## config.mk

```make
export PLATFORM = ihp-sg13g2
export DESIGN_NAME = decode_stage_flat
export DESIGN_NICKNAME = d
export VERILOG_FILES = /design/src/rtl/gpu_pkg.sv /design/src/rtl/decode_stage_if.sv /design/src/rtl/regfile_scoreboard.sv /design/src/rtl/decode_stage.sv /design/src/flat_wrapper.sv
export SDC_FILE = /design/constraint.sdc
export NUM_CORES = 1
export LEC_CHECK = 0
export ABC_AREA = 1
export BUFFER_PORTS_ARGS = -buffer_cell sg13g2_buf_4
export CAP_MARGIN = 20
export CORE_ASPECT_RATIO = 0.7
export CORE_UTILIZATION = 35
export CTS_CLUSTER_DIAMETER = 100
export DETAILED_ROUTE_END_ITERATION = 10
export PLACE_DENSITY = 0.61
export SYNTH_ARGS = -nofsm -noshare
export SYNTH_HDL_FRONTEND = slang
export SYNTH_HIERARCHICAL = 1
export SYNTH_SLANG_ARGS = --single-unit
```

## constraint.sdc

```tcl
create_clock -name I_CLOCK -period 3.46 [get_ports I_CLOCK]
set_input_delay 0.692 -clock I_CLOCK [delete_from_list [all_inputs] [get_ports I_CLOCK]]
set_output_delay 0.692 -clock I_CLOCK [all_outputs]
set_load 0.01 [all_outputs]
```

## src/rtl/gpu_pkg.sv

```systemverilog
// ---------------------------------------------------------------------------
// gpu_pkg
// Shared definitions for the GPU pipeline stages: datapath widths, opcode
// constants, instruction field positions and the opcode -> class decode.
// No ports (package).
// ---------------------------------------------------------------------------
package gpu_pkg;

    localparam int NUM_REGS      = 16;
    localparam int REG_IDX_WIDTH = $clog2(NUM_REGS);
    localparam int DATA_WIDTH    = 16;
    localparam int PC_WIDTH      = 16;
    localparam int IR_WIDTH      = 32;
    localparam int OPCODE_WIDTH  = 8;

    // Instruction layout: opcode | dest | src1 | src2 | (imm overlaps src2)
    localparam int IR_OPCODE_LSB = 24;
    localparam int IR_DEST_LSB   = 20;
    localparam int IR_SRC1_LSB   = 16;
    localparam int IR_SRC2_LSB   = 12;
    localparam int IR_IMM_LSB    = 0;

    localparam logic [OPCODE_WIDTH-1:0] OP_ADD  = 8'h01;
    localparam logic [OPCODE_WIDTH-1:0] OP_SUB  = 8'h02;
    localparam logic [OPCODE_WIDTH-1:0] OP_ADDI = 8'h03;
    localparam logic [OPCODE_WIDTH-1:0] OP_MOVI = 8'h04;
    localparam logic [OPCODE_WIDTH-1:0] OP_BR   = 8'h10;
    localparam logic [OPCODE_WIDTH-1:0] OP_BRZ  = 8'h11;
    localparam logic [OPCODE_WIDTH-1:0] OP_ST   = 8'h20;
    localparam logic [OPCODE_WIDTH-1:0] OP_NOP  = 8'hFF;

    typedef struct packed {
        logic readsSrc1;
        logic readsSrc2;
        logic writesDest;
        logic isBranch;
    } opClass_t;

    // Unknown opcodes decode like NOP: they touch no registers and never stall.
    function automatic opClass_t decodeClass(input logic [OPCODE_WIDTH-1:0] opcode);
        opClass_t cls;
        cls = '0;
        case (opcode)
            OP_ADD, OP_SUB: begin
                cls.readsSrc1  = 1'b1;
                cls.readsSrc2  = 1'b1;
                cls.writesDest = 1'b1;
            end
            OP_ADDI: begin
                cls.readsSrc1  = 1'b1;
                cls.writesDest = 1'b1;
            end
            OP_MOVI: cls.writesDest = 1'b1;
            OP_BR:   cls.isBranch   = 1'b1;
            OP_BRZ: begin
                cls.readsSrc1 = 1'b1;
                cls.isBranch  = 1'b1;
            end
            OP_ST: begin
                cls.readsSrc1 = 1'b1;
                cls.readsSrc2 = 1'b1;
            end
            default: cls = '0;
        endcase
        return cls;
    endfunction

endpackage

```

## src/rtl/decode_stage_if.sv

```systemverilog
// ---------------------------------------------------------------------------
// decode_stage_if
// Bundles the fetch-side inputs, writeback/control inputs and the issue-side
// outputs of the decode stage.
//   master : drives the I_* signals, observes the O_* signals (fetch/env side)
//   slave  : the decode stage itself
// ---------------------------------------------------------------------------
interface decode_stage_if;

    logic                            I_LOCK;
    logic [gpu_pkg::PC_WIDTH-1:0]    I_PC;
    logic [gpu_pkg::IR_WIDTH-1:0]    I_IR;
    logic                            I_FE_Valid;
    logic                            I_BranchAddrSelect;
    logic                            I_GPUStallSignal;
    logic                            I_WB_Enable;
    logic [gpu_pkg::REG_IDX_WIDTH-1:0] I_WB_RegIdx;
    logic [gpu_pkg::DATA_WIDTH-1:0]  I_WB_Data;

    logic                            O_LOCK;
    logic [gpu_pkg::PC_WIDTH-1:0]    O_PC;
    logic [gpu_pkg::OPCODE_WIDTH-1:0] O_Opcode;
    logic [gpu_pkg::REG_IDX_WIDTH-1:0] O_DestRegIdx;
    logic [gpu_pkg::DATA_WIDTH-1:0]  O_Src1Value;
    logic [gpu_pkg::DATA_WIDTH-1:0]  O_Src2Value;
    logic [gpu_pkg::DATA_WIDTH-1:0]  O_Imm;
    logic                            O_DE_Valid;
    logic                            O_BranchStallSignal;
    logic                            O_DepStallSignal;

    modport master (
        output I_LOCK, I_PC, I_IR, I_FE_Valid, I_BranchAddrSelect, I_GPUStallSignal,
               I_WB_Enable, I_WB_RegIdx, I_WB_Data,
        input  O_LOCK, O_PC, O_Opcode, O_DestRegIdx, O_Src1Value, O_Src2Value, O_Imm,
               O_DE_Valid, O_BranchStallSignal, O_DepStallSignal
    );

    modport slave (
        input  I_LOCK, I_PC, I_IR, I_FE_Valid, I_BranchAddrSelect, I_GPUStallSignal,
               I_WB_Enable, I_WB_RegIdx, I_WB_Data,
        output O_LOCK, O_PC, O_Opcode, O_DestRegIdx, O_Src1Value, O_Src2Value, O_Imm,
               O_DE_Valid, O_BranchStallSignal, O_DepStallSignal
    );

endinterface

```

## src/rtl/regfile_scoreboard.sv

```systemverilog
// ---------------------------------------------------------------------------
// regfile_scoreboard
// Architectural register file with writeback bypass on both read ports, plus
// one busy bit per register tracking in-flight destinations.
//   clk_i, rst_ni            : negedge clock, async active-low reset
//   wbEnable_i/wbIdx_i/wbData_i : writeback port (writes array, clears busy)
//   src1Idx_i/src2Idx_i      : read indices -> src1Value_o/src2Value_o
//   destIdx_i, setEnable_i   : mark destIdx_i busy (issue of a writer)
//   clearAll_i               : drop every busy bit (pipeline flush)
//   src1Busy_o/src2Busy_o/destBusy_o : busy bits, ignoring ones cleared now
// ---------------------------------------------------------------------------
module regfile_scoreboard
    import gpu_pkg::*;
(
    input  logic                     clk_i,
    input  logic                     rst_ni,
    input  logic                     wbEnable_i,
    input  logic [REG_IDX_WIDTH-1:0] wbIdx_i,
    input  logic [DATA_WIDTH-1:0]    wbData_i,
    input  logic [REG_IDX_WIDTH-1:0] src1Idx_i,
    input  logic [REG_IDX_WIDTH-1:0] src2Idx_i,
    input  logic [REG_IDX_WIDTH-1:0] destIdx_i,
    input  logic                     setEnable_i,
    input  logic                     clearAll_i,
    output logic [DATA_WIDTH-1:0]    src1Value_o,
    output logic [DATA_WIDTH-1:0]    src2Value_o,
    output logic                     src1Busy_o,
    output logic                     src2Busy_o,
    output logic                     destBusy_o
);

    logic [DATA_WIDTH-1:0] regs_q [NUM_REGS];
    logic [NUM_REGS-1:0]   busy_q;
    logic [NUM_REGS-1:0]   busy_d;
    logic [NUM_REGS-1:0]   wbClear;
    logic [NUM_REGS-1:0]   setMask;
    logic [NUM_REGS-1:0]   busyEff;

    // The OR with setMask comes after the clear so a same-index set wins.
    always_comb begin
        wbClear = '0;
        setMask = '0;
        if (wbEnable_i) wbClear[wbIdx_i] = 1'b1;
        if (setEnable_i) setMask[destIdx_i] = 1'b1;
        busyEff = busy_q & ~wbClear;
        if (clearAll_i) busy_d = '0;
        else            busy_d = busyEff | setMask;
    end

    assign src1Busy_o = busyEff[src1Idx_i];
    assign src2Busy_o = busyEff[src2Idx_i];
    assign destBusy_o = busyEff[destIdx_i];

    assign src1Value_o = (wbEnable_i && (wbIdx_i == src1Idx_i)) ? wbData_i : regs_q[src1Idx_i];
    assign src2Value_o = (wbEnable_i && (wbIdx_i == src2Idx_i)) ? wbData_i : regs_q[src2Idx_i];

    always_ff @(negedge clk_i or negedge rst_ni) begin
        if (!rst_ni) begin
            for (int i = 0; i < NUM_REGS; i++) regs_q[i] <= '0;
            busy_q <= '0;
        end else begin
            if (wbEnable_i) regs_q[wbIdx_i] <= wbData_i;
            busy_q <= busy_d;
        end
    end

endmodule

```

## src/rtl/decode_stage.sv

```systemverilog
// ---------------------------------------------------------------------------
// decode_stage
// Decodes the fetched instruction, reads operands, detects register and
// branch hazards and latches the issued instruction for execute.
//   I_CLOCK   : stage clock, state changes on the falling edge
//   I_RESET_N : asynchronous active-low reset
//   bus       : decode_stage_if.slave (fetch inputs, writeback, issue outputs)
// ---------------------------------------------------------------------------
module decode_stage
    import gpu_pkg::*;
(
    input logic           I_CLOCK,
    input logic           I_RESET_N,
    decode_stage_if.slave bus
);

    logic [OPCODE_WIDTH-1:0]  opcode;
    logic [REG_IDX_WIDTH-1:0] destIdx;
    logic [REG_IDX_WIDTH-1:0] src1Idx;
    logic [REG_IDX_WIDTH-1:0] src2Idx;
    logic [DATA_WIDTH-1:0]    imm;
    logic [DATA_WIDTH-1:0]    src1Value;
    logic [DATA_WIDTH-1:0]    src2Value;
    opClass_t                 opClass;
    logic                     src1Busy, src2Busy, destBusy;
    logic                     depHazard;
    logic                     issue;

    logic                     lock_q, lock_d;
    logic [PC_WIDTH-1:0]      pc_q, pc_d;
    logic [OPCODE_WIDTH-1:0]  opcode_q, opcode_d;
    logic [REG_IDX_WIDTH-1:0] destIdx_q, destIdx_d;
    logic [DATA_WIDTH-1:0]    src1Value_q, src1Value_d;
    logic [DATA_WIDTH-1:0]    src2Value_q, src2Value_d;
    logic [DATA_WIDTH-1:0]    imm_q, imm_d;
    logic                     deValid_q, deValid_d;
    logic                     branchPending_q, branchPending_d;

    assign opcode  = bus.I_IR[IR_OPCODE_LSB +: OPCODE_WIDTH];
    assign destIdx = bus.I_IR[IR_DEST_LSB +: REG_IDX_WIDTH];
    assign src1Idx = bus.I_IR[IR_SRC1_LSB +: REG_IDX_WIDTH];
    assign src2Idx = bus.I_IR[IR_SRC2_LSB +: REG_IDX_WIDTH];
    assign imm     = bus.I_IR[IR_IMM_LSB +: DATA_WIDTH];
    assign opClass = decodeClass(opcode);

    regfile_scoreboard u_regfile (
        .clk_i       (I_CLOCK),
        .rst_ni      (I_RESET_N),
        .wbEnable_i  (bus.I_WB_Enable),
        .wbIdx_i     (bus.I_WB_RegIdx),
        .wbData_i    (bus.I_WB_Data),
        .src1Idx_i   (src1Idx),
        .src2Idx_i   (src2Idx),
        .destIdx_i   (destIdx),
        .setEnable_i (issue && opClass.writesDest),
        .clearAll_i  (!bus.I_LOCK),
        .src1Value_o (src1Value),
        .src2Value_o (src2Value),
        .src1Busy_o  (src1Busy),
        .src2Busy_o  (src2Busy),
        .destBusy_o  (destBusy)
    );

    // While a branch is pending, fetch is already held by the branch stall,
    // so a register hazard is not reported on top of it. The dest check
    // prevents a second writer overtaking an older in-flight write.
    assign depHazard = bus.I_FE_Valid && !branchPending_q &&
                       ((opClass.readsSrc1  && src1Busy) ||
                        (opClass.readsSrc2  && src2Busy) ||
                        (opClass.writesDest && destBusy));

    assign issue = bus.I_LOCK && bus.I_FE_Valid && !depHazard &&
                   !branchPending_q && !bus.I_GPUStallSignal;

    // Next-state: flush beats GPU stall beats issue; a branch resolution
    // clearing the pending flag beats a new branch setting it.
    always_comb begin
        lock_d          = bus.I_LOCK;
        pc_d            = pc_q;
        opcode_d        = opcode_q;
        destIdx_d       = destIdx_q;
        src1Value_d     = src1Value_q;
        src2Value_d     = src2Value_q;
        imm_d           = imm_q;
        deValid_d       = deValid_q;
        branchPending_d = branchPending_q;
        if (!bus.I_LOCK) begin
            deValid_d       = 1'b0;
            branchPending_d = 1'b0;
        end else begin
            if (bus.I_BranchAddrSelect) begin
                branchPending_d = 1'b0;
            end else if (issue && opClass.isBranch) begin
                branchPending_d = 1'b1;
            end
            if (bus.I_GPUStallSignal) begin
                deValid_d = deValid_q;
            end else if (issue) begin
                pc_d        = bus.I_PC;
                opcode_d    = opcode;
                destIdx_d   = destIdx;
                src1Value_d = src1Value;
                src2Value_d = src2Value;
                imm_d       = imm;
                deValid_d   = 1'b1;
            end else begin
                deValid_d = 1'b0;
            end
        end
    end

    always_ff @(negedge I_CLOCK or negedge I_RESET_N) begin
        if (!I_RESET_N) begin
            lock_q          <= 1'b0;
            pc_q            <= '0;
            opcode_q        <= OP_NOP;
            destIdx_q       <= '0;
            src1Value_q     <= '0;
            src2Value_q     <= '0;
            imm_q           <= '0;
            deValid_q       <= 1'b0;
            branchPending_q <= 1'b0;
        end else begin
            lock_q          <= lock_d;
            pc_q            <= pc_d;
            opcode_q        <= opcode_d;
            destIdx_q       <= destIdx_d;
            src1Value_q     <= src1Value_d;
            src2Value_q     <= src2Value_d;
            imm_q           <= imm_d;
            deValid_q       <= deValid_d;
            branchPending_q <= branchPending_d;
        end
    end

    assign bus.O_LOCK              = lock_q;
    assign bus.O_PC                = pc_q;
    assign bus.O_Opcode            = opcode_q;
    assign bus.O_DestRegIdx        = destIdx_q;
    assign bus.O_Src1Value         = src1Value_q;
    assign bus.O_Src2Value         = src2Value_q;
    assign bus.O_Imm               = imm_q;
    assign bus.O_DE_Valid          = deValid_q;
    assign bus.O_BranchStallSignal = branchPending_q;
    assign bus.O_DepStallSignal    = depHazard && bus.I_LOCK;

endmodule

```

## src/flat_wrapper.sv

```systemverilog
// flat-port wrapper written by rule: the top's interface ports become plain ports
module decode_stage_flat import gpu_pkg::*;
  (I_CLOCK, I_RESET_N, bus_I_LOCK, bus_I_PC, bus_I_IR, bus_I_FE_Valid, bus_I_BranchAddrSelect, bus_I_GPUStallSignal, bus_I_WB_Enable, bus_I_WB_RegIdx, bus_I_WB_Data, bus_O_LOCK, bus_O_PC, bus_O_Opcode, bus_O_DestRegIdx, bus_O_Src1Value, bus_O_Src2Value, bus_O_Imm, bus_O_DE_Valid, bus_O_BranchStallSignal, bus_O_DepStallSignal);
  decode_stage_if bus_i ();
  input logic I_CLOCK;
  input logic I_RESET_N;
  input wire logic [$bits(bus_i.I_LOCK)-1:0] bus_I_LOCK;
  input wire logic [$bits(bus_i.I_PC)-1:0] bus_I_PC;
  input wire logic [$bits(bus_i.I_IR)-1:0] bus_I_IR;
  input wire logic [$bits(bus_i.I_FE_Valid)-1:0] bus_I_FE_Valid;
  input wire logic [$bits(bus_i.I_BranchAddrSelect)-1:0] bus_I_BranchAddrSelect;
  input wire logic [$bits(bus_i.I_GPUStallSignal)-1:0] bus_I_GPUStallSignal;
  input wire logic [$bits(bus_i.I_WB_Enable)-1:0] bus_I_WB_Enable;
  input wire logic [$bits(bus_i.I_WB_RegIdx)-1:0] bus_I_WB_RegIdx;
  input wire logic [$bits(bus_i.I_WB_Data)-1:0] bus_I_WB_Data;
  output wire logic [$bits(bus_i.O_LOCK)-1:0] bus_O_LOCK;
  output wire logic [$bits(bus_i.O_PC)-1:0] bus_O_PC;
  output wire logic [$bits(bus_i.O_Opcode)-1:0] bus_O_Opcode;
  output wire logic [$bits(bus_i.O_DestRegIdx)-1:0] bus_O_DestRegIdx;
  output wire logic [$bits(bus_i.O_Src1Value)-1:0] bus_O_Src1Value;
  output wire logic [$bits(bus_i.O_Src2Value)-1:0] bus_O_Src2Value;
  output wire logic [$bits(bus_i.O_Imm)-1:0] bus_O_Imm;
  output wire logic [$bits(bus_i.O_DE_Valid)-1:0] bus_O_DE_Valid;
  output wire logic [$bits(bus_i.O_BranchStallSignal)-1:0] bus_O_BranchStallSignal;
  output wire logic [$bits(bus_i.O_DepStallSignal)-1:0] bus_O_DepStallSignal;
  assign bus_i.I_LOCK = bus_I_LOCK;
  assign bus_i.I_PC = bus_I_PC;
  assign bus_i.I_IR = bus_I_IR;
  assign bus_i.I_FE_Valid = bus_I_FE_Valid;
  assign bus_i.I_BranchAddrSelect = bus_I_BranchAddrSelect;
  assign bus_i.I_GPUStallSignal = bus_I_GPUStallSignal;
  assign bus_i.I_WB_Enable = bus_I_WB_Enable;
  assign bus_i.I_WB_RegIdx = bus_I_WB_RegIdx;
  assign bus_i.I_WB_Data = bus_I_WB_Data;
  assign bus_O_LOCK = bus_i.O_LOCK;
  assign bus_O_PC = bus_i.O_PC;
  assign bus_O_Opcode = bus_i.O_Opcode;
  assign bus_O_DestRegIdx = bus_i.O_DestRegIdx;
  assign bus_O_Src1Value = bus_i.O_Src1Value;
  assign bus_O_Src2Value = bus_i.O_Src2Value;
  assign bus_O_Imm = bus_i.O_Imm;
  assign bus_O_DE_Valid = bus_i.O_DE_Valid;
  assign bus_O_BranchStallSignal = bus_i.O_BranchStallSignal;
  assign bus_O_DepStallSignal = bus_i.O_DepStallSignal;
  decode_stage u_core (.I_CLOCK(I_CLOCK), .I_RESET_N(I_RESET_N), .bus(bus_i));
endmodule
```

After elaboration in Yosys (flattened, before gate mapping)
Index checks and enable logic that the tools add are counted.
{"block": "classes", "n_addsub": 0, "mul": 0, "div": 0, "order_cmp": 10, "eq_ne": 11, "shift": 0, "mux": 34, "bitwise": 7, "n_reduce_logical": 27}
{"op": "256-bit bitwise mux", "n": 1}
{"op": "16-bit two-way mux", "n": 10}
{"op": "16-bit binary-select mux with 4-bit select", "n": 2}
{"op": "16-bit demux with 4-bit select", "n": 1}
{"op": "4-bit by 5-bit less-than comparator with 1-bit output (second input constant)", "n": 4}
{"op": "1-bit logical AND", "n": 17}
{"op": "16-bit AND", "n": 1}
{"op": "8-bit by 2-bit equality test with 1-bit output (second input constant)", "n": 2}
{"op": "8-bit by 5-bit equality test with 1-bit output (second input constant)", "n": 2}
{"op": "16-bit inverter", "n": 1}
{"op": "16-bit OR", "n": 1}
{"op": "5-bit >= comparator (second input constant)", "n": 3}
{"op": "1-bit two-way mux", "n": 15}
{"op": "4-bit inverter with 5-bit output", "n": 3}
{"op": "1-bit binary-select mux with 4-bit select", "n": 3}
{"op": "1-bit demux with 4-bit select", "n": 2}
{"op": "4-bit equality test", "n": 2}
{"op": "8-bit by 1-bit equality test with 1-bit output (second input constant)", "n": 1}
{"op": "8-bit by 3-bit equality test with 1-bit output (second input constant)", "n": 1}
{"op": "8-bit by 6-bit equality test with 1-bit output (second input constant)", "n": 1}
{"op": "4-bit by 1-bit >= comparator with 1-bit output (second input constant)", "n": 2}
{"op": "5-bit by 1-bit less-than comparator with 1-bit output (second input constant)", "n": 1}
{"op": "5-bit OR reduction", "n": 1}
{"op": "4-bit OR reduction", "n": 1}
{"op": "8 further kinds", "n": 11}
{"block": "word_totals", "register_bits": 351, "latch_bits": 0, "mem_bits_rw": 0, "rom_bits": 0, "inputBits": 75, "elab_cells": 115, "memories": 0}

Logic depth before layout (Yosys ltp)
Gate-level depths: netlist of run 1.
{"block": "logic_depth", "word_depth": 21, "depth_mapped": 24, "mapped_depth_nobuf": 18}

Hierarchy
Netlist of run 1, hierarchy kept.
{"mod": "regfile_scoreboard", "n_inst": 1, "cells_each": 2166, "area_each_um2": 30086.1, "seq_area_each_um2": 13325.0}
{"mod": "decode_stage", "n_inst": 1, "cells_each": 377, "area_each_um2": 6268.8, "seq_area_each_um2": 3870.1}

==> results of run 1 <==
report_power, final:
group	switching (mW)	internal [mW]
combinational	1.04	0.800
clock	1.90	2.72
sequential	0.370	6.49
total	3.31	10.0
repair_timing:
item	CTS	global route
setup buffers	24	19
gates resized for setup	152	74
pin swaps	35	30
endpoints found under the setup margin	124	119
hold buffers	0	0
cells by family (layout without fill, tap and decap cells):
family,Yosys count,count (layout)
flops,351,351
compound gates,895,895
buf+inv,493,1413
simple gates,801,801
xor+xnor,3,3
flip-flops by register name, summed over array words and instances (netlist names):
signal / cells
u_core/bus.O_DE_Valid: 1
u_core/bus.O_Opcode: 8
u_core/bus.O_Imm: 16
u_core/bus.O_BranchStallSignal: 1
u_core/u_regfile/regs_q: 256
u_core/bus.O_LOCK: 1
u_core/bus.O_Src2Value: 16
u_core/u_regfile/busy_q: 16
u_core/bus.O_PC: 16
u_core/bus.O_Src1Value: 16
u_core/bus.O_DestRegIdx: 4
layout make-up:
cell class | count | area share
sequential | 351 | 0.363
timing repair buffer | 745 | 0.196
clock buffer | 57 | 0.0545
clock inverter | 352 | 0.0404
inverter | 259 | 0.0309
multi-input combinational | 1699 | 0.316
layout by cell type (no fill, tap or decap), types with 3 or more instances in the layout:
master      n
a21oi_1   267
a21oi_2    10
a22oi_1     7
and2_1      6
buf_1     371
buf_16     90
buf_2      92
buf_4     179
buf_8      70
dfrbpq_1  341
dfrbpq_2   10
inv_1     597
inv_2       8
inv_4       5
nand2_1   384
nand2_2    68
nand2b_1   17
nand3_1   269
nor2_1     19
nor2_2     10
nor2b_1    10
nor2b_2     7
nor3_2      4
o21ai_1   610
xor2_1      3
Yosys cell counts, drive strengths merged:
master | number | area (um2)
o21ai | 610 | 5530
nand2 | 452 | 3370
dfrbpq | 351 | 17200
a21oi | 277 | 2520
nand3 | 269 | 2440
inv | 261 | 1470
buf | 232 | 2940
nor2 | 29 | 240
nand2b | 17 | 154
nor2b | 17 | 176
and2 | 8 | 76.2
a22oi | 7 | 75.9
nor3 | 6 | 76.2
xor2 | 3 | 43.5
nor4 | 2 | 21.8
a221oi | 1 | 14.5
nand4 | 1 | 10.9
path summary, 6_finish.rpt:
path                                                    from                           end  slack (ps)  depth (start not counted)
worst min register to register  u_core/u_regfile/regs_q[229]  u_core/u_regfile/regs_q[229]         290                          2
min in group asynchronous                          I_RESET_N          u_core/bus.O_Imm[15]        2480                          2
max in group asynchronous                          I_RESET_N   u_core/u_regfile/regs_q[53]         590                          3
worst max register to register   u_core/u_regfile/busy_q[10]    u_core/u_regfile/busy_q[7]        1840                         17
worst max-delay path                      bus_I_WB_RegIdx[1]    u_core/u_regfile/busy_q[7]        -470                         20
worst min-delay path            u_core/u_regfile/regs_q[229]  u_core/u_regfile/regs_q[229]         290                          2
per-stage QoR:
step           worst slack, ps  cell area (um2)  setup TNS [ps]  hold slack, ps
2_1_floorplan             -766            36400          -40930             267
4_1_cts                   -340            46900          -24890             289
3_3_place_gp              -710            41000          -91030             278
3_5_place_dp              -882            41000          -99640             281
5_1_grt                   -495            47400          -38880             299
6_report                  -466            47400          -35760             286
layer usage:
metal	global-route usage	share of wire
Metal5	0.00103	0.0049
Metal4	0.00271	0.046
Metal3	0.191	0.50
Metal2	0.226	0.45
worst max-delay path: stages:
cell,delay [ps]
buf_8,60
inv_2,30
nor2b_2,180
buf_2,120
nand2_2,60
and2_1,110
a21oi_2,80
a21oi_2,70
nor2_2,70
nand2_2,70
nand2_2,40
nor2b_2,110
nand3_1,100
buf_1,100
nor2b_2,100
inv_4,50
buf_1,100
nor2_2,100
nand2_1,80
a21oi_1,80
==> run_results.csv, run 1 <==
group,metric,value,unit
power,ir_worst_vdd,0.00789,V
placed_design,gp_congestion,0.513,
timing,finalWorstSetupSlack,-466,ps
yosys,yosys.area_share.simple,0.181,
detailed_routing,via_per_inst,6.22,
power,p_per_area,281,nW/um2
global_routing,grt.overflow.total,0,
layout,multi_input_area,15000,um2
floorplan,taps,0,
yosys,ys_types,30,
detailed_routing,wl_metal2,48300,um
yosys,yosys_warnings,5,
cts,cts_sinks,351,
yosys,syn_avg_cell_area,14.3,um2
floorplan,io_pins,155,
detailed_routing,metal3_length,52700,um
status,outcome,"finished, violations left",
yosys,synth_comb_area_leader,"compound AO/OA/AOI/OAI gates",
floorplan,fp.dieW,420,um
critical_path,path_max_fanout,4,
critical_path,path_class,"primary input to flop",
global_routing,antenna_found_initial,0,
global_routing,grt_max_degree,9,
detailed_routing,dr_wl_metal4,4920,um
yosys,seq_area_frac_synth,0.473,
placed_design,io_buffers,154,
cts,cts_root_buf,"buf_16",
timing,drv_fanout,0,
cts,clk_latency,350,ps
layout,num-fill-cells,6116,
floorplan,core,102000,um2
cts,tritoncts,"built",
floorplan,initial_core_util,0.357,
timing,worst_pin_slew,327,ps
timing,final-hold-violation-count,0,
timing,setup_viol,95,
placed_design,dp_cells,3019,
detailed_routing,drt_wl_total,106000,um
power,fin_total_pwr,13.3,mW
layout,nets,3535,
detailed_routing,postRouteAntennaNets,0,
floorplan,num_rows,70,
timing,rsz0062_at_grt,"yes",
global_routing,grt_pass1_vias,21200,
floorplan,die_h,305,um
global_routing,grt_pass1_wl,157000,um
cts,htreeDepth,3,
critical_path,required,1920,ps
timing,skew,32.0,ps
layout,layout-drive-gt1-share,0.161,
cts,cts_max_path_buffers,3,
cts,numCtsBuffers,53,
yosys,synthMuxAreaShare,0,
layout,seq_area,17200,um2
layout,fin_util,0.466,
yosys,synth_compound_area_frac,0.224,
power,p_leak,3710,nW
detailed_routing,vias,21500,
timing,drv_slew,0,
placed_design,dp_hpwl,79600,um
layout,antennaDiodeCount,0,
flow_run,drv_cap,0,
status,violations,"setup timing",
critical_path,end_kind,"flop",
yosys,synth_nets,2618,
critical_path,startpoint_type,"primary input",
detailed_routing,firstDrtPassIters,6,
yosys,syn_area,36400,um2
floorplan,die_area,128000,um2
yosys,synth_xor_area_frac,0.00120,
timing,slew_headroom,0.869,
cts,clkTransAtPathRegs,20,ps
global_routing,grt_usage,0.105,
layout,fin_cells,3463,
detailed_routing,drtIter0Drc,1402,
layout,syn_to_final_growth,30.5,%
min_path,hold_path_class,"flop to flop",
detailed_routing,drc,0,
detailed_routing,routedWlPerCell,30.7,um
critical_path,arrival,2380,ps
yosys,syn_inst,2543,
yosys,ys_seq_elements,351,
No activity file was read; power rests on OpenSTA's default activity.
==> run 2: changes to the inputs <==
Settings changed: ABC_CLOCK_PERIOD_IN_PS from default to 4600.
Clock period 3.46 ns to 4.6 ns, I/O delays scaled along.
==> run 2 against run 1 <==
Against the previous run: the run still ends with setup timing unresolved; wire length is 2.2% lower; sequential power is 25% lower; clock-buffer cell count stayed put; critical endpoint is now u_core/u_regfile/busy_q[14]; largest power group unchanged.
==> run_results.csv, run 2 (synthesized netlist as in run 1, its figures left out) <==
group,metric,value,unit
critical_path,required,2490,ps
min_path,hold_path_class,"flop to flop",
timing,holdWs,287,ps
timing,skew,15.6,ps
global_routing,grt.overflow.total,0,
floorplan,initial_core_util,0.357,
global_routing,grt_pass1_wl,154000,um
power,p_leak,3780,nW
critical_path,startpoint_type,"primary input",
critical_path,crit_family,"simple AND/OR/NAND/NOR gates",
layout,antennaDiodeCount,0,
flow_run,drv_cap,0,
floorplan,die_area,128000,um2
detailed_routing,drtIter0Drc,1412,
placed_design,dp_slack,-481,ps
power,p_per_area,217,nW/um2
critical_path,path_buf_inv,4,
placed_design,dp_hpwl,79100,um
critical_path,path_max_fanout,5,
cts,htreeDepth,3,
timing,worst_pin_slew,359,ps
timing,setup_viol,9,
layout,syn_to_final_growth,26.0,%
critical_path,crit_slowest_cell,"nor3_2",
detailed_routing,drt_wl_total,104000,um
layout,num-fill-cells,6231,
layout,largest_register_ffs,256,
power,ir_worst_vdd,0.00540,V
detailed_routing,routedWlPerCell,30.5,um
layout,layout-drive-gt1-share,0.132,
detailed_routing,via_per_inst,6.25,
min_path,min_from,"u_core/u_regfile/regs_q[197]",
detailed_routing,drc,0,
global_routing,grt_pass1_vias,21100,
detailed_routing,metal3_length,52100,um
detailed_routing,dr_wl_metal4,5570,um
status,violations,"setup timing",
detailed_routing,top_layer_used,"Metal5",
detailed_routing,vias,21300,
timing,drv_fanout,0,
placed_design,io_buffers,154,
global_routing,grt_usage,0.102,
detailed_routing,firstDrtPassIters,5,
layout,top_register,"u_core/u_regfile/regs_q",
global_routing,grt_max_degree,9,
cts,cts_root_buf,"buf_16",
detailed_routing,wl_metal2,46200,um
layout,final_cell_mix,"o21ai_1 (610), inv_1 (599), nand2_1 (415)",
cts,cts_sinks,351,
critical_path,end_kind,"flop",
layout,final_common_cell,"o21ai_1",
cts,tritoncts,"built",
floorplan,taps,0,
timing,rsz0062_at_grt,"yes",
floorplan,fp.dieW,420,um
timing,finalWorstSetupSlack,-45.9,ps
floorplan,num_rows,70,
layout,nets,3481,
critical_path,path_class,"primary input to flop",
floorplan,core,102000,um2
status,outcome,"finished, violations left",
critical_path,r2r-start,"u_core/u_regfile/busy_q[3]",
timing,final-hold-violation-count,0,
cts,clk_latency,330,ps
layout,final_cell_area,45800,um2
critical_path,crit_path_start,"bus_I_WB_RegIdx[1]",
global_routing,antenna_found_initial,0,
placed_design,dpl-instance-area,40500,um2
timing,drv_slew,0,
layout,fin_util,0.450,
critical_path,crit_chain,"buf_16, nand2_2, nor2_2, nand2_2, buf_1, nand3_1, nand3_1, nand3_1, nand2_1, nand2_2, nand2_2, nor2b_2, nor2b_2, nand3_1, buf_2, nor2b_2, inv_2, nor3_2, nand2b_1, a21oi_1",
critical_path,critPathMaxStageDelay,160,ps
floorplan,io_pins,155,
cts,numCtsBuffers,53,
detailed_routing,postRouteAntennaNets,0,
floorplan,die_h,305,um
cts,cts_max_path_buffers,3,
timing,slew_headroom,0.857,
cts,clkTransAtPathRegs,30,ps
placed_design,gp_congestion,0.522,
critical_path,arrival,2540,ps
## run 2: where the power goes
group	switching [mW]	total, mW	internal, mW
Sequential	0.267	5.15	4.88
Clock	1.43	3.48	2.04
Combinational	0.771	1.33	0.561
## run 2: metrics by stage
step | std cells | setup TNS, ps | total power, mW
2_1_floorplan | 2543 | -9020 | 6.13
3_3_place_gp | 2971 | -35970 | 6.72
3_5_place_dp | 2973 | -38010 | 6.77
4_1_cts | 3398 | -370 | 9.89
5_1_grt | 3409 | -785 | 10.4
6_report | 3409 | -240 | 9.96
## run 2: area by class of cell
cell class | count | area [um2] | area share
timing repair buffer | 691 | 7810 | 0.170
inverter | 259 | 1460 | 0.0318
sequential | 351 | 17200 | 0.376
clock buffer | 57 | 2590 | 0.0564
clock inverter | 352 | 1920 | 0.0418
multi-input combinational | 1699 | 14800 | 0.324
## run 2: timing repair
action / CTS / global route
setup buffers: 18 / 12
gates resized for setup: 42 / 36
pin swaps: 19 / 27
hold buffers: 0 / 0
endpoints found under the setup margin: 87 / 94
## run 2: path summary, 6_finish.rpt
path	endpoint	slack [ps]	depth (start not counted)
max in group asynchronous	u_core/u_regfile/regs_q[60]	860	4
min in group asynchronous	u_core/bus.O_DE_Valid	3220	2
min	u_core/u_regfile/regs_q[197]	290	2
min reg2reg	u_core/u_regfile/regs_q[197]	290	2
max reg2reg	u_core/u_regfile/busy_q[14]	3040	15
max	u_core/u_regfile/busy_q[14]	-50	20
## run 2: metal layers
metal	vias up	track usage
Metal4	27	0.00330
Metal5	-	0
Metal2	9849	0.219
Metal1	10500	-
Metal3	935	0.189
## run 2: worst min-delay path: cells and delay by family (launching register included)
family / cells / cell delay [ps]
flip-flops: 1 / 170
AND/OR/NAND/NOR: 1 / 40
AO/OA/AOI/OAI: 1 / 40
==> run 3: changes to the inputs <==
==> constraint.sdc (replaced) <==
create_clock -name I_CLOCK -period 4.6 [get_ports I_CLOCK]
set_input_delay 0 -clock I_CLOCK [delete_from_list [all_inputs] [get_ports I_CLOCK]]
set_output_delay 0 -clock I_CLOCK [all_outputs]
set_load 0.01 [all_outputs]
==> run 3 against run 2 <==
Against the previous run: highest routed layer unchanged; final cell count shrank 4.8%; largest power group unchanged; non-clock buffer count fell by 165; global-route usage shrank 0.34 points; the flow now finishes without violations; hold slack got worse by 57 ps; utilization decreased by 2.9 points; wire length decreased by 3.2%; first-iteration DRC count fell by 3.4%; critical path depth decreased by 2.
==> run_results.csv, run 3 (synthesized netlist as in run 1, its figures left out) <==
group,metric,value,unit
floorplan,core,102000,um2
timing,drv_fanout,0,
detailed_routing,dr_wl_metal4,4330,um
cts,cts.repair.resized,0,
floorplan,fp.dieW,420,um
placed_design,dp_hpwl,76700,um
detailed_routing,wl_metal2,44600,um
cts,clkTransAtPathRegs,20,ps
timing,skew,11.5,ps
critical_path,end_kind,"flop",
min_path,hold_path_class,"primary input to output port",
power,p_int,7.40,mW
power,power_frac_seq,0.523,
global_routing,grt.overflow.total,0,
floorplan,num_rows,70,
layout,largest_register_ffs,256,
detailed_routing,metal3_length,51600,um
timing,setup_viol,0,
critical_path,path_buf_inv,6,
power,switching_share,0.247,
global_routing,antenna_found_initial,0,
cts,cts_root_buf,"buf_16",
cts,postCtsSetupRepairBufs,0,
cts,htreeDepth,3,
detailed_routing,vias,20600,
critical_path,crit_family,"simple AND/OR/NAND/NOR gates",
layout,num-fill-cells,6389,
cts,clk_latency,330,ps
cts,tritoncts,"built",
power,p_leak,3900,nW
layout,top_register,"u_core/u_regfile/regs_q",
placed_design,io_buffers,154,
placed_design,dp_slack,199,ps
critical_path,startpoint_type,"primary input",
floorplan,die_h,305,um
detailed_routing,via_per_inst,6.36,
timing,slew_headroom,0.823,
timing,worst_pin_slew,443,ps
cts,hold_buffers,0,
global_routing,grt_pass1_wl,149000,um
timing,fin_tns_setup,0,ps
critical_path,critPathMaxStageDelay,210,ps
power,ir_worst_vdd,0.0184,V
critical_path,arrival,1990,ps
detailed_routing,drc,0,
critical_path,path_max_fanout,8,
power,power_frac_clock,0.353,
detailed_routing,drt_wl_total,101000,um
detailed_routing,postRouteAntennaNets,0,
timing,rsz0062_at_grt,"no",
critical_path,path_class,"primary input to flop",
critical_path,required,2490,ps
critical_path,crit_chain,"buf_4, nand2_1, nor2b_2, nand2_2, buf_1, nand3_1, nand3_1, nand3_1, nand2_1, nand2_1, nand2_1, nand2_1, nand3_1, buf_1, buf_1, buf_1, buf_1, o21ai_1",
layout,final_cell_mix,"o21ai_1 (610), inv_1 (600), nand2_1 (427)",
floorplan,initial_core_util,0.357,
power,power_frac_comb,0.124,
layout,syn_to_final_growth,18.0,%
detailed_routing,routedWlPerCell,31.1,um
cts,numCtsBuffers,53,
cts,cts_max_path_buffers,3,
layout,antennaDiodeCount,0,
layout,layout-drive-gt1-share,0.0869,
timing,holdWs,230,ps
flow_run,drv_cap,0,
power,p_per_area,229,nW/um2
floorplan,die_area,128000,um2
global_routing,grt_usage,0.0990,
global_routing,grt_max_degree,9,
status,outcome,"finished, final reports clean",
floorplan,taps,0,
layout,nets,3316,
power,switching_power,2.43,mW
detailed_routing,top_layer_used,"Metal5",
critical_path,crit_slowest_cell,"nand2_2",
timing,final-hold-violation-count,0,
critical_path,regToRegSetupSlack,2800,ps
timing,finalWorstSetupSlack,506,ps
timing,drv_slew,0,
global_routing,grt_pass1_vias,20500,
detailed_routing,drtIter0Drc,1364,
detailed_routing,firstDrtPassIters,5,
layout,final_common_cell,"o21ai_1",
cts,cts_sinks,351,
placed_design,gp_congestion,0.523,
floorplan,io_pins,155,
## run 3: changes by cell type in the layout (fill, tap and decap cells not counted), sizes merged
| cell | previous run | this run |
|---|---|---|
| buf | 748 | 583 |
## run 3: final cells by class
type,instances,area (um2),share of cell area
Clock buffer,57,2590,0.0603
Multi-Input combinational cell,1699,14800,0.344
Clock inverter,352,1920,0.0447
Timing Repair Buffer,526,4990,0.116
Sequential cell,351,17200,0.401
Inverter,259,1460,0.0339
## run 3: worst min-delay path, cell delays in order
cell and delay, ps:
buf_4 60, nand3_1 50, a21oi_1 40, buf_4 80
## run 3: routing by layer
metal	up-vias	track usage
Metal1	10100	-
Metal2	9648	0.208
Metal3	805	0.186
Metal4	34	0.00330
Metal5	-	0.000132
## run 3: path summary, 6_finish.rpt
path                                             start                           to  cells past startpoint
setup / recovery                    bus_I_WB_RegIdx[0]   u_core/bus.O_Src1Value[12]                     18
setup reg to reg           u_core/u_regfile/busy_q[13]   u_core/bus.O_Src1Value[12]                     15
hold / removal                          bus_I_FE_Valid         bus_O_DepStallSignal                      4
hold reg to reg            u_core/u_regfile/regs_q[93]  u_core/u_regfile/regs_q[93]                      2
max in group asynchronous                    I_RESET_N           u_core/bus.O_PC[3]                      5
min in group asynchronous                    I_RESET_N  u_core/u_regfile/regs_q[20]                      2
## run 3: power by group through the flow
stage	registers, mW	logic, mW	clock network (mW)
finish	5.14	1.22	3.47
global route	5.18	1.35	3.72
global placement	5.15	1.17	0.327
floorplan	5.09	0.709	0.327
detailed placement	5.16	1.19	0.327
CTS	5.14	1.20	3.44
## run 3: metrics by stage
| stage | total power [mW] | area, um2 | utilization | std cells |
|---|---|---|---|---|
| 3_5_place_dp | 6.68 | 38400 | 0.377 | 2837 |
| 6_report | 9.83 | 42900 | 0.422 | 3244 |
| 5_1_grt | 10.3 | 42900 | 0.422 | 3244 |
| 2_1_floorplan | 6.13 | 36400 | - | 2543 |
| 4_1_cts | 9.78 | 42900 | 0.422 | 3244 |
| 3_3_place_gp | 6.64 | 38400 | 0.377 | 2837 |
